--- config.mk ---
export PLATFORM = ihp-sg13g2
export DESIGN_NAME = seq_ctrl
export DESIGN_NICKNAME = d
export VERILOG_FILES = /design/src/rtl/seq_ctrl_pkg.sv /design/src/rtl/seq_ctrl_counters.sv /design/src/rtl/seq_ctrl.sv
export SDC_FILE = /design/constraint.sdc
export NUM_CORES = 1
export LEC_CHECK = 0
export CAP_MARGIN = 15
export CORE_AREA = 18 18 108 111
export CTS_CLUSTER_DIAMETER = 40
export DETAILED_ROUTE_END_ITERATION = 6
export DIE_AREA = 0 0 126 129
export DONT_BUFFER_PORTS = 1
export GPL_TIMING_DRIVEN = 0
export PLACE_DENSITY = 0.66
export SLEW_MARGIN = 20
export SYNTH_ARGS = -nofsm -noshare
export SYNTH_HDL_FRONTEND = slang
export SYNTH_SLANG_ARGS = --single-unit
--- constraint.sdc ---
create_clock -name clk -period 1.9 [get_ports clk]
set_clock_uncertainty 0.1 [all_clocks]
set_input_delay 0.38 -clock clk [delete_from_list [all_inputs] [get_ports clk]]
set_output_delay 0.38 -clock clk [all_outputs]
set_load 0.01 [all_outputs]
--- src/rtl/seq_ctrl_pkg.sv ---
// Shared types and constants for the instruction sequencer: state encoding,
// opcode width and the default halt opcode.
package seq_ctrl_pkg;

  localparam int OPCODE_WIDTH = 8;
  localparam logic [OPCODE_WIDTH-1:0] HALT_OPCODE_DEFAULT = 8'hFF;

  // SHALT is appended after SNXT so the original encodings stay put
  typedef enum logic [3:0] {
    SRST   = 4'd0,
    SREAD  = 4'd1,
    SLOAD1 = 4'd2,
    SLOAD2 = 4'd3,
    SLOAD3 = 4'd4,
    SCALC  = 4'd5,
    SWRITE = 4'd6,
    SNXT   = 4'd7,
    SHALT  = 4'd8
  } SequencerState;

  function automatic logic is_active(input SequencerState s);
    return (s != SRST) && (s != SHALT);
  endfunction

endpackage

--- src/rtl/seq_ctrl_counters.sv ---
// Performance counters for the sequencer: active cycles and retired
// instructions, both wrapping, with a synchronous clear that wins over counting.
module seq_counters
  import seq_ctrl_pkg::*;
#(
  parameter int CNT_WIDTH = 16
) (
  input  logic                 clk,
  input  logic                 rstn,
  input  logic                 clr_cnt,
  input  SequencerState        q,
  output logic [CNT_WIDTH-1:0] cycle_count,
  output logic [CNT_WIDTH-1:0] instr_count
);

  localparam logic [CNT_WIDTH-1:0] ONE = CNT_WIDTH'(1);

  logic [CNT_WIDTH-1:0] r_cycle_count;
  logic [CNT_WIDTH-1:0] r_instr_count;

  always_ff @(posedge clk or negedge rstn) begin
    if (!rstn) begin
      r_cycle_count <= '0;
      r_instr_count <= '0;
    end else if (clr_cnt) begin
      r_cycle_count <= '0;
      r_instr_count <= '0;
    end else begin
      if (is_active(q)) r_cycle_count <= r_cycle_count + ONE;
      if (q == SNXT)    r_instr_count <= r_instr_count + ONE;
    end
  end

  assign cycle_count = r_cycle_count;
  assign instr_count = r_instr_count;

endmodule

--- src/rtl/seq_ctrl.sv ---
// Instruction sequencer with run/halt control, RAM-busy stalls and a halt opcode.
// Optional single-step support is compiled in with the SEQ_STEP_EN macro.
module seq_ctrl
  import seq_ctrl_pkg::*;
#(
  parameter logic [OPCODE_WIDTH-1:0] HALT_OPCODE = HALT_OPCODE_DEFAULT,
  parameter int                      CNT_WIDTH   = 16
) (
  input  logic                    clk,
  input  logic                    rstn,
  input  logic                    run,
  input  logic                    halt_req,
`ifdef SEQ_STEP_EN
  input  logic                    step,
`endif
  input  logic                    clr_cnt,
  input  logic                    ram_busy,
  input  logic [OPCODE_WIDTH-1:0] opcode,
  output SequencerState           q,
  output logic                    halted,
  output logic [CNT_WIDTH-1:0]    cycle_count,
  output logic [CNT_WIDTH-1:0]    instr_count
);

  SequencerState r_q;
  logic          r_halted;
  logic          r_halt_pend;
  logic          r_halt_op;
  logic          r_run_q;
  logic          w_step;
  logic          w_step_mode;
  logic          w_run_rise;
  logic          w_stop;
  logic          w_resume;

`ifdef SEQ_STEP_EN
  logic r_step_mode;

  assign w_step      = step;
  assign w_step_mode = r_step_mode;

  // A step arms one-instruction mode; a run edge returns to free running
  always_ff @(posedge clk or negedge rstn) begin
    if (!rstn) begin
      r_step_mode <= 1'b0;
    end else if (r_q == SHALT && !halt_req) begin
      if (step)            r_step_mode <= 1'b1;
      else if (w_run_rise) r_step_mode <= 1'b0;
    end
  end
`else
  assign w_step      = 1'b0;
  assign w_step_mode = 1'b0;
`endif

  assign w_run_rise = run && !r_run_q;
  // A halt_req arriving during SNXT itself still stops at this boundary
  assign w_stop     = r_halt_pend || halt_req || r_halt_op || w_step_mode;
  assign w_resume   = !halt_req && (w_step || w_run_rise);

  always_ff @(posedge clk or negedge rstn) begin
    if (!rstn) begin
      r_q         <= SRST;
      r_halted    <= 1'b0;
      r_halt_pend <= 1'b0;
      r_halt_op   <= 1'b0;
      r_run_q     <= 1'b0;
    end else begin
      r_run_q <= run;

      case (r_q)
        SRST:   if (run) r_q <= SREAD;
        SREAD:  r_q <= SLOAD1;
        SLOAD1: if (!ram_busy) r_q <= SLOAD2;
        SLOAD2: if (!ram_busy) r_q <= SLOAD3;
        SLOAD3: if (!ram_busy) r_q <= SCALC;
        SCALC:  if (!ram_busy) r_q <= SWRITE;
        SWRITE: if (!ram_busy) r_q <= SNXT;
        SNXT: begin
          if (w_stop) begin
            r_q      <= SHALT;
            r_halted <= 1'b1;
          end else begin
            r_q <= SREAD;
          end
        end
        SHALT: begin
          if (w_resume) begin
            r_q      <= SREAD;
            r_halted <= 1'b0;
          end
        end
        default: begin
          r_q      <= SRST;
          r_halted <= 1'b0;
        end
      endcase

      // A request seen while already halted is absorbed by staying in SHALT
      if (r_q == SNXT && w_stop)
        r_halt_pend <= 1'b0;
      else if (halt_req && is_active(r_q))
        r_halt_pend <= 1'b1;

      if (r_q == SWRITE && !ram_busy)
        r_halt_op <= (opcode == HALT_OPCODE);
      else if (r_q == SNXT)
        r_halt_op <= 1'b0;
    end
  end

  assign q      = r_q;
  assign halted = r_halted;

  seq_counters #(
    .CNT_WIDTH (CNT_WIDTH)
  ) u_counters (
    .clk         (clk),
    .rstn        (rstn),
    .clr_cnt     (clr_cnt),
    .q           (r_q),
    .cycle_count (cycle_count),
    .instr_count (instr_count)
  );

endmodule

Word level (Yosys, flattened, before mapping) --
Cells that the tools add are included.
Cells by class: eq/ne operators 18, reduce and logical (&&, ||, !) cells 20, bitwise gates (word level) 1, mux-type cells 20, add/subtract/negate cells 2
Operator list (count):
- 16-bit two-way mux | 4
- 4-bit one-hot mux with 9 select lines | 1
- 16-bit by 1-bit adder with 16-bit output, second input constant | 2
- 4-bit two-way mux | 8
- 4-bit by 3-bit equality test with 1-bit output, second input constant | 4
- 2-bit inequality test, second input constant | 8
- 4-bit by 2-bit equality test with 1-bit output, second input constant | 2
- 8-bit equality test, second input constant | 1
- 2-bit nonzero test | 4
- 7-bit AND reduction | 1
- 7-bit OR reduction | 1
- 1-bit logical AND | 6
- 1-bit two-way mux | 6
- 4-bit by 1-bit equality test with 1-bit output, second input constant | 1
- 4-bit equality test, second input constant | 1
- 4-bit logical NOT | 1
- 4-bit inequality test, second input constant | 1
- 4-bit nonzero test | 1
- 1-bit logical NOT | 3
- 1-bit one-hot mux with 3 select lines | 1
- 3-bit AND reduction | 1
- 1-bit logical OR | 2
- 1-bit inverter | 1
Word-level totals: register bits 40, logic and storage cells 68, input port bits 14

Longest topological paths before layout --
Gate-level depths: netlist of the first run.
word-level depth 5, mapped depth 6, depth with buffers taken out 4

Modules after synthesis --
A second synthesis of the first run with hierarchy kept.
Second synthesis, totals: cell total of the unflattened synthesis 225, area total of the unflattened synthesis 3801.2 µm²
By module, submodules not included:
- seq_counters | area each 3021.0 µm², times used 1, cells each 176
- seq_ctrl | area each 780.2 µm², times used 1, cells each 49

Least setup slack after synthesis of the first run --
No wires, ideal clock.
path kind register to register, start register u_counters.r_cycle_count[1], in the netlist u_counters.cycle_count[1], end register u_counters.r_cycle_count[14], in the netlist u_counters.cycle_count[14], setup slack 0.722 ns, buffers on the path 0, arrival time 0.960 ns, cell stages (with the launch flop) 5, period minus slack after synthesis 1.178 ns, cell sequence dfrbpq_1 nand4_1 nor4_2 nand4_1 mux2_1
On the way: word-level cells in the longest chain between the ends 3
RTL lines:
- from (decl) | line seq_ctrl_counters.sv:18 | logic [CNT_WIDTH-1:0] r_cycle_count;
- from (signal assigned) | line seq_ctrl_counters.sv:29 | if (is_active(q)) r_cycle_count <= r_cycle_count + ONE;
- 16-bit by 1-bit adder with 16-bit output | line seq_ctrl_counters.sv:29
- 16-bit two-way mux | line seq_ctrl_counters.sv:29
- 16-bit two-way mux | line seq_ctrl_counters.sv:25 | end else if (clr_cnt) begin
Every way passes these cells. The select of a mux whose other input is x is not followed. A chain may end at the register's enable or synchronous reset.

Worst setup path after layout of the first run --
start register r_q[2], in the netlist q[2], end register u_counters.r_instr_count[9], in the netlist u_counters.instr_count[9]
On the way: word-level cells in the longest chain between the ends 2
RTL lines:
- from (decl) | line seq_ctrl.sv:25 | SequencerState r_q;
- from (signal assigned) | line seq_ctrl.sv:63 | r_q <= SRST;
- from (signal assigned) | line seq_ctrl.sv:72 | SRST: if (run) r_q <= SREAD;
- from (signal assigned) | line seq_ctrl.sv:73 | SREAD: r_q <= SLOAD1;
- 4-bit by 3-bit equality test with 1-bit output | line seq_ctrl_counters.sv:30 | if (q == SNXT) r_instr_count <= r_instr_count + ONE;
- 2-bit nonzero test (no line)
- to (signal assigned) | line seq_ctrl_counters.sv:30
- to (decl) | line seq_ctrl_counters.sv:19 | logic [CNT_WIDTH-1:0] r_instr_count;
Every way passes these cells.

==> flow_summary.json, run 1 <==
{
  "rsz0062_at_grt": "false",
  "drv_fanout": 0,
  "grt_pass1_wl_mm": 11.12,
  "slew_headroom": 0.9034,
  "preCtsSetupSlack_ns": 0.3648,
  "die_x_um": 126,
  "setup_tns_ns": 0,
  "leakage_nw": 268.3,
  "antenna_found_initial": 0,
  "first_pass_iters": 4,
  "final_common_cell": "dfrbpq_1",
  "htree_levels": 3,
  "hold_buffers": 0,
  "arrival_ns": 1.56,
  "max_cap_viol_count": 0,
  "placed_area_sq_mm": 0.003955,
  "slowest_delay_ns": 0.23,
  "r2r_start": "q[2]$_DFFE_PN0P_",
  "core_sq_mm": 0.008143,
  "grt_use_total": 0.06414,
  "drt_iter0_markers": 81,
  "num-fill-cells": 470,
  "ys_warn_count": 1,
  "nNetsFinal": 257,
  "gp_congestion": 0.4860,
  "synth_seq_cells": 40,
  "synth_area_per_cell_sq_um": 17.40,
  "initial_core_util": 0.4786,
  "min-delay-path-class": "primary input to flop",
  "critPathKind": "flop to flop",
  "hold_depth": 0,
  "worst_slack_ns": 0.3495,
  "critPathLaunch": "q[2]$_DFFE_PN0P_",
  "ys_seq_area_frac": 0.5028,
  "slew_violations": 0,
  "placement.io_buffers": 0,
  "die_h_um": 129,
  "grt_max_degree": 41,
  "period_share": 0.8161,
  "cts_buffer_depth": 2,
  "design_area_sq_mm": 0.004086,
  "worst_slew_pin_slew_ns": 0.2422,
  "critPathCaptureType": "flop",
  "fmax_ghz": 0.6450,
  "vias_per_cell": 6.436,
  "syn_to_final_growth_pct": 4.842,
  "tap-cell-count": 0,
  "ant_nets": 0,
  "syn-num-nets": 238,
  "cts_sinks": 40,
  "syn_area_sq_mm": 0.003897,
  "cts_tree": "done",
  "final_cell_mix": "dfrbpq_1 (40), nor2_1 (38), buf_1 (15), mux2_1 (13)",
  "wl_per_cell_um": 28.30,
  "slowest_stage": "dfrbpq_1",
  "cp_cell_sequence": "buf_8, buf_1, nand3b_1, buf_4, buf_1, nor4_2, nand3_1, mux2_1",
  "cp_common_cell": "buf_1",
  "post_cts_resized": 0,
  "antennaDiodeCount": 0,
  "critPathLaunchType": "flop",
  "synthCells": 224,
  "root_buffer": "buf_4",
  "hold_path.startpoint": "run",
  "post-cts-setup-buffers": 0,
  "finalHoldViolCount": 0,
  "ys_types": 29,
  "clk_latency_ns": 0.23,
  "drcViolationCount": 0,
  "cts_buffers": 9,
  "rr_worst_depth": 8,
  "wl_mm": 6.821,
  "routed-via-count": 1551,
  "overflow": 0,
  "cp_max_fo": 8,
  "grt_pass1_vias": 1664,
  "min_period_ns": 1.551,
  "status": "completed",
  "fp-row-count": 24,
  "setup_viol": 0,
  "vdd_drop_max_uv": 9677,
  "design.die.area_sq_mm": 0.01625,
  "io_pins": 51,
  "drive_above_1_share": 0.08299,
  "p_per_area_mw_per_mm2": 497.1,
  "dp_hpwl_mm": 5.017,
  "clk_pin_slew_worst_paths_ns": 0.04,
  "cp.required_ns": 1.91
}
==> cell usage after synthesis (all sizes together) <==
cell type / count / share of area
nor2: 38 / 0.071
nand2b: 3 / 0.0070
or2: 2 / 0.0047
a21oi: 10 / 0.023
nand4: 10 / 0.028
nand2: 11 / 0.020
nand3b: 2 / 0.0065
a21o: 1 / 0.0033
o21ai: 8 / 0.019
and3: 1 / 0.0033
xnor2: 11 / 0.041
nor4: 9 / 0.039
inv: 9 / 0.013
nor2b: 10 / 0.023
buf: 12 / 0.037
and4: 1 / 0.0037
mux2: 13 / 0.061
nand3: 10 / 0.023
or3: 6 / 0.020
xor2: 6 / 0.022
dfrbpq: 40 / 0.50
or4: 1 / 0.0037
nor3: 9 / 0.023
and2: 1 / 0.0023
==> power breakdown <==
group          internal, mW  switching (mW)
Clock                 0.173           0.187
Sequential             1.26          0.0858
Combinational         0.155           0.169
Total                  1.59           0.442
==> kinds of logic (layout without fill, tap and decap cells) <==
family | after synthesis | in the layout | synth area share
muxes | 13 | 13 | 0.06052
and+or+nand+nor | 114 | 114 | 0.2784
DFF | 40 | 40 | 0.5028
xor gates and xnor gates | 17 | 17 | 0.06331
AOI/OAI and AO/OA | 19 | 19 | 0.04516
buffers and inverters | 21 | 38 | 0.04981
==> final timing paths <==
kind / to / slack (ns)
max: u_counters.instr_count[9]$_DFFE_PN0P_ / 0.35
min: r_run_q$_DFF_PN0_ / 0.08
max reg2reg: u_counters.instr_count[9]$_DFFE_PN0P_ / 0.35
min reg2reg: r_halt_pend$_DFFE_PN0P_ / 0.19
max in group asynchronous: u_counters.instr_count[5]$_DFFE_PN0P_ / 1.52
min in group asynchronous: u_counters.cycle_count[5]$_DFFE_PN0P_ / 0.15
==> sequential cells by signal (all words and copies together) (netlist names) <==
register	flops
u_counters.cycle_count	16
r_halt_op	1
halted	1
r_halt_pend	1
u_counters.instr_count	16
q	4
r_run_q	1
==> worst max-delay path: cells and delay by family (launching register included) <==
family | cells | cell delay, ns
buffers and inverters | 4 | 0.50
muxes | 1 | 0.15
and+or+nand+nor | 3 | 0.47
DFF | 1 | 0.23
==> stage by stage <==
stage	util	hold WS, ns	power, mW	cells
2_1_floorplan	-	0.1624	1.593	224
3_3_place_gp	0.4786	0.1768	1.663	224
3_5_place_dp	0.4857	0.1794	1.684	232
4_1_cts	0.5018	0.06602	2.044	241
5_1_grt	0.5018	0.04225	2.134	241
6_report	0.5018	0.07645	2.031	241
==> metal layers <==
metal   vias to the layer above  wire length, um  track usage
Metal2                      696             3763       0.1724
Metal4                        0               68            0
Metal3                       18             2990      0.09510
Metal1                      837                -            -
Metal5                        -                0            0
==> area by class of cell <==
cell class	count	area [sq um]	share of cell area
sequential	40	1960	0.4796
multi-input combinational	163	1744	0.4267
buffer	12	145.2	0.03552
clock buffer	9	130.6	0.03197
timing repair buffer	8	58.06	0.01421
inverter	9	48.99	0.01199
Power figures use the tool's default switching activity.
==> run 2: changes to the inputs <==
Settings changed: PLACE_DENSITY 0.66 to 0.69.
Clock period 1.9 ns to 1.4 ns, I/O delays scaled along.
==> flow_summary.json, run 2 (synthesized netlist as in run 1, its figures left out) <==
{
  "status": "completed",
  "die_h_um": 129,
  "max_cap_viol_count": 0,
  "initial_core_util": 0.4786,
  "grt_pass1_wl_mm": 10.94,
  "cp_max_fo": 8,
  "first_pass_iters": 4,
  "rsz0062_at_grt": "false",
  "fp-row-count": 24,
  "overflow": 0,
  "drcViolationCount": 0,
  "clk_latency_ns": 0.22,
  "metal2_usage": 0.1703,
  "core_sq_mm": 0.008143,
  "die_x_um": 126,
  "dp_hpwl_mm": 5.061,
  "slew_violations": 0,
  "vdd_drop_max_uv": 8511,
  "design.die.area_sq_mm": 0.01625,
  "slew_headroom": 0.9076,
  "min_period_ns": 1.306,
  "rr_worst_depth": 8,
  "drive_above_1_share": 0.1143,
  "critPathLaunchType": "flop",
  "wl_mm": 6.866,
  "finalHoldViolCount": 0,
  "worst_slew_pin_slew_ns": 0.2318,
  "io_pins": 51,
  "placement.io_buffers": 0,
  "routed-via-count": 1571,
  "multi_input_area_sq_mm": 0.001747,
  "grtUsagemetal4": 0,
  "nNetsFinal": 261,
  "antennaDiodeCount": 0,
  "cts_tree": "done",
  "grt_use_metal3": 0.08914,
  "wl_per_cell_um": 28.02,
  "cts_sinks": 40,
  "drv_fanout": 0,
  "drt_iter0_markers": 131,
  "min-delay-path-class": "primary input to asynchronous set/reset pin",
  "period_share": 0.9327,
  "arrival_ns": 1.31,
  "htree_levels": 3,
  "setup_viol": 0,
  "critPathKind": "flop to flop",
  "preCtsSetupSlack_ns": -0.1726,
  "register_area_sq_mm": 0.001963,
  "cts_buffer_depth": 2,
  "top_usage_layer": "Metal2",
  "worst_slack_ns": 0.09422,
  "fin_cells": 245,
  "leakage_nw": 262.4,
  "clk_pin_slew_worst_paths_ns": 0.04,
  "grt_max_degree": 41,
  "final_cell_mix": "nor2_1 (38), dfrbpq_1 (38), buf_1 (13), mux2_1 (13)",
  "antenna_found_initial": 0,
  "placedCellCount": 232,
  "cts_buffers": 9,
  "cp.required_ns": 1.41,
  "root_buffer": "buf_4",
  "reg2reg_slack_ns": 0.09,
  "p_per_area_mw_per_mm2": 671.7,
  "grt_use_total": 0.06195,
  "gp_congestion": 0.4669,
  "placed_area_sq_mm": 0.003955,
  "design_area_sq_mm": 0.004175,
  "ant_nets": 0,
  "num-fill-cells": 474,
  "grt_pass1_vias": 1659,
  "tap-cell-count": 0,
  "critPathCaptureType": "flop",
  "syn_to_final_growth_pct": 7.123,
  "vias_per_cell": 6.412,
  "fmax_ghz": 0.7658
}
==> run 2: layout make-up <==
| class | count | share of cell area |
|---|---|---|
| flip-flops and latches | 40 | 0.4702 |
| multi-input cells | 163 | 0.4185 |
| repair buffers | 13 | 0.03520 |
| plain buffers | 11 | 0.03303 |
| clock buffers | 9 | 0.03129 |
| inverters | 9 | 0.01173 |
==> run 2: final timing paths <==
kind	from	end
max	q[2]$_DFFE_PN0P_	u_counters.instr_count[9]$_DFFE_PN0P_
min reg2reg	r_halt_pend$_DFFE_PN0P_	r_halt_pend$_DFFE_PN0P_
min in group clk	halt_req	r_halt_pend$_DFFE_PN0P_
max in group asynchronous	rstn	u_counters.cycle_count[6]$_DFFE_PN0P_
min	rstn	halted$_DFFE_PN0P_
max reg2reg	q[2]$_DFFE_PN0P_	u_counters.instr_count[9]$_DFFE_PN0P_
==> run 2: power breakdown <==
group | switching, mW | internal (mW) | total, mW
clock | 0.243 | 0.235 | 0.479
sequential | 0.116 | 1.72 | 1.83
combinational | 0.238 | 0.257 | 0.494
==> run 2: repair_timing <==
| action | CTS | global route |
|---|---|---|
| endpoints found under the setup margin | 13 | 12 |
| pin swaps | 2 | 6 |
| setup buffers | 2 | 2 |
| endpoints found under the hold margin | 1 | 0 |
| gates cloned | 0 | 0 |
| hold buffers | 1 | 0 |
| resized for setup | 6 | 6 |
==> run 2: critical path: stages, from the launching register on <==
cell	delay [ns]
dfrbpq_2	0.21
buf_8	0.08
buf_8	0.07
nand3b_1	0.09
buf_4	0.09
buf_8	0.08
nor4_2	0.16
nand3_1	0.15
mux2_1	0.16
==> run 2: per-layer routing <==
metal | routed length, um | up-vias | part of all wire
Metal2 | 3927 | 711 | 0.57
Metal3 | 2819 | 17 | 0.41
Metal4 | 120 | 0 | 0.017
Metal5 | 0 | - | 0
Metal1 | - | 843 | -
==> run 2: per-stage QoR <==
| step | utilization | hold WS, ns | TNS (ns) | power [mW] |
|---|---|---|---|---|
| 2_1_floorplan | - | 0.1624 | 0 | 2.162 |
| 5_1_grt | 0.5127 | 0.04079 | 0 | 2.942 |
| 4_1_cts | 0.5074 | 0.05875 | 0 | 2.795 |
| 6_report | 0.5127 | 0.05561 | 0 | 2.804 |
| 3_5_place_dp | 0.4857 | 0.1868 | -1.156 | 2.289 |
| 3_3_place_gp | 0.4786 | 0.1767 | 0 | 2.259 |
==> run 3: changes to the inputs <==
Settings changed: CORE_AREA 18 18 108 111 to 18 18 144 147, DIE_AREA 0 0 126 129 to 0 0 162 165, PLACE_DENSITY 0.69 to unset, REMOVE_ABC_BUFFERS set to 1.
==> flow_summary.json, run 3 (synthesized netlist as in run 1, its figures left out) <==
{
  "status": "completed",
  "leakage_nw": 739.0,
  "syn_to_final_growth_pct": 5.261,
  "routed-via-count": 1557,
  "grt_use_total": 0.03665,
  "slew_headroom": 0.9086,
  "setup_tns_ns": 0,
  "cp.required_ns": 1.41,
  "design.die.area_sq_mm": 0.02673,
  "wl_per_cell_um": 29.84,
  "drv_fanout": 0,
  "nNetsFinal": 253,
  "grt_pass1_vias": 1535,
  "clk_latency_ns": 0.22,
  "antennaDiodeCount": 0,
  "die_x_um": 162,
  "fp-row-count": 33,
  "drive_above_1_share": 0.1181,
  "period_share": 0.9462,
  "critPathLaunchType": "flop",
  "initial_core_util": 0.2484,
  "arrival_ns": 1.33,
  "placement.io_buffers": 0,
  "power.total_mw": 2.738,
  "max_cap_viol_count": 0,
  "p_per_area_mw_per_mm2": 667.5,
  "cp_max_fo": 8,
  "critPathCaptureType": "flop",
  "clkPwrFrac": 0.177,
  "design_area_sq_mm": 0.004102,
  "seq_power_share": 0.659,
  "cts_tree": "done",
  "die_h_um": 165,
  "vias_per_cell": 6.570,
  "fmax_ghz": 0.7549,
  "htree_levels": 3,
  "io_pins": 51,
  "vdd_drop_max_uv": 4923,
  "final_cell_mix": "dfrbpq_1 (40), nor2_1 (38), mux2_1 (13), buf_4 (13), xnor2_1 (11)",
  "tap-cell-count": 0,
  "grt_max_degree": 45,
  "core_sq_mm": 0.01569,
  "wl_mm": 7.072,
  "worst_slew_pin_slew_ns": 0.2291,
  "cts_buffers": 9,
  "netSwitchingFraction": 0.2144,
  "clk_pin_slew_worst_paths_ns": 0.04,
  "rsz0062_at_grt": "false",
  "drcViolationCount": 0,
  "root_buffer": "buf_4",
  "final_common_cell": "dfrbpq_1",
  "overflow": 0,
  "cts_sinks": 40,
  "gp_congestion": 0.4790,
  "power.internal_mw": 2.150,
  "grt_pass1_wl_mm": 10.78,
  "placed_area_sq_mm": 0.003796,
  "setup_viol": 0,
  "ant_nets": 0,
  "dp_hpwl_mm": 5.193,
  "slew_violations": 0,
  "min_period_ns": 1.325,
  "drt_iter0_markers": 74,
  "final_util": 0.2615,
  "power_frac_comb": 0.164,
  "critPathKind": "flop to flop",
  "fin_hold_ws_ns": 0.01450,
  "p_sw_uw": 587.2,
  "first_pass_iters": 4,
  "min-delay-path-class": "primary input to flop",
  "finalHoldViolCount": 0,
  "cts_buffer_depth": 2,
  "antenna_found_initial": 0
}
-- run 3: final timing paths --
| check | start | end | slack (ns) | cells after the start |
|---|---|---|---|---|
| max reg2reg | q[0]$_DFFE_PN0P_ | u_counters.instr_count[15]$_DFFE_PN0P_ | 0.08 | 5 |
| max in group asynchronous | rstn | u_counters.cycle_count[2]$_DFFE_PN0P_ | 1.11 | 0 |
| min reg2reg | r_halt_pend$_DFFE_PN0P_ | r_halt_pend$_DFFE_PN0P_ | 0.19 | 2 |
| min in group asynchronous | rstn | u_counters.instr_count[13]$_DFFE_PN0P_ | 0.05 | 0 |
| min | clr_cnt | u_counters.instr_count[7]$_DFFE_PN0P_ | 0.01 | 1 |
| max | q[0]$_DFFE_PN0P_ | u_counters.instr_count[15]$_DFFE_PN0P_ | 0.08 | 5 |
-- run 3: critical path: stages, from the launching register on --
cell	delay, ns
dfrbpq_1	0.22
buf_4	0.14
nand2b_1	0.12
or3_2	0.28
nor4_2	0.16
mux2_1	0.19
-- run 3: stage by stage --
stage | setup WS [ns] | cells
detailed placement | -0.1368 | 218
global route | 0.005268 | 237
finish | 0.07535 | 237
global placement | -0.1074 | 212
floorplan | 0.1279 | 212
CTS | 0.002914 | 230
-- run 3: final cells by class --
cell class	count	area, sq um
multi-input combinational	163	1760
fill	1063	11580
clock buffer	9	130.6
timing repair buffer	16	203.2
sequential	40	1960
inverter	9	48.99
-- run 3: routing by layer --
metal | wire length, um | GRT usage | vias to the layer above
Metal1 | - | - | 823
Metal2 | 3768 | 0.09059 | 720
Metal3 | 3242 | 0.05976 | 14
Metal4 | 61 | 0 | 0
Metal5 | 0 | 0 | -
-- run 3: timing repair --
| item | CTS | global route |
|---|---|---|
| setup buffers | 2 | 6 |
| hold buffers | 1 | 1 |
| endpoints found under the setup margin | 15 | 16 |
| endpoints found under the hold margin | 1 | 2 |
| pin swaps | 2 | 5 |
| gates resized for setup | 6 | 9 |
-- run 3: power by group through the flow --
| stage | Combinational [mW] | Clock, mW | Sequential, mW |
|---|---|---|---|
| 2_1_floorplan | 0.212 | 0 | 1.84 |
| 3_3_place_gp | 0.253 | 0 | 1.89 |
| 3_5_place_dp | 0.370 | 0 | 1.82 |
| 4_1_cts | 0.399 | 0.507 | 1.80 |
| 5_1_grt | 0.497 | 0.552 | 1.82 |
| 6_report | 0.448 | 0.485 | 1.80 |
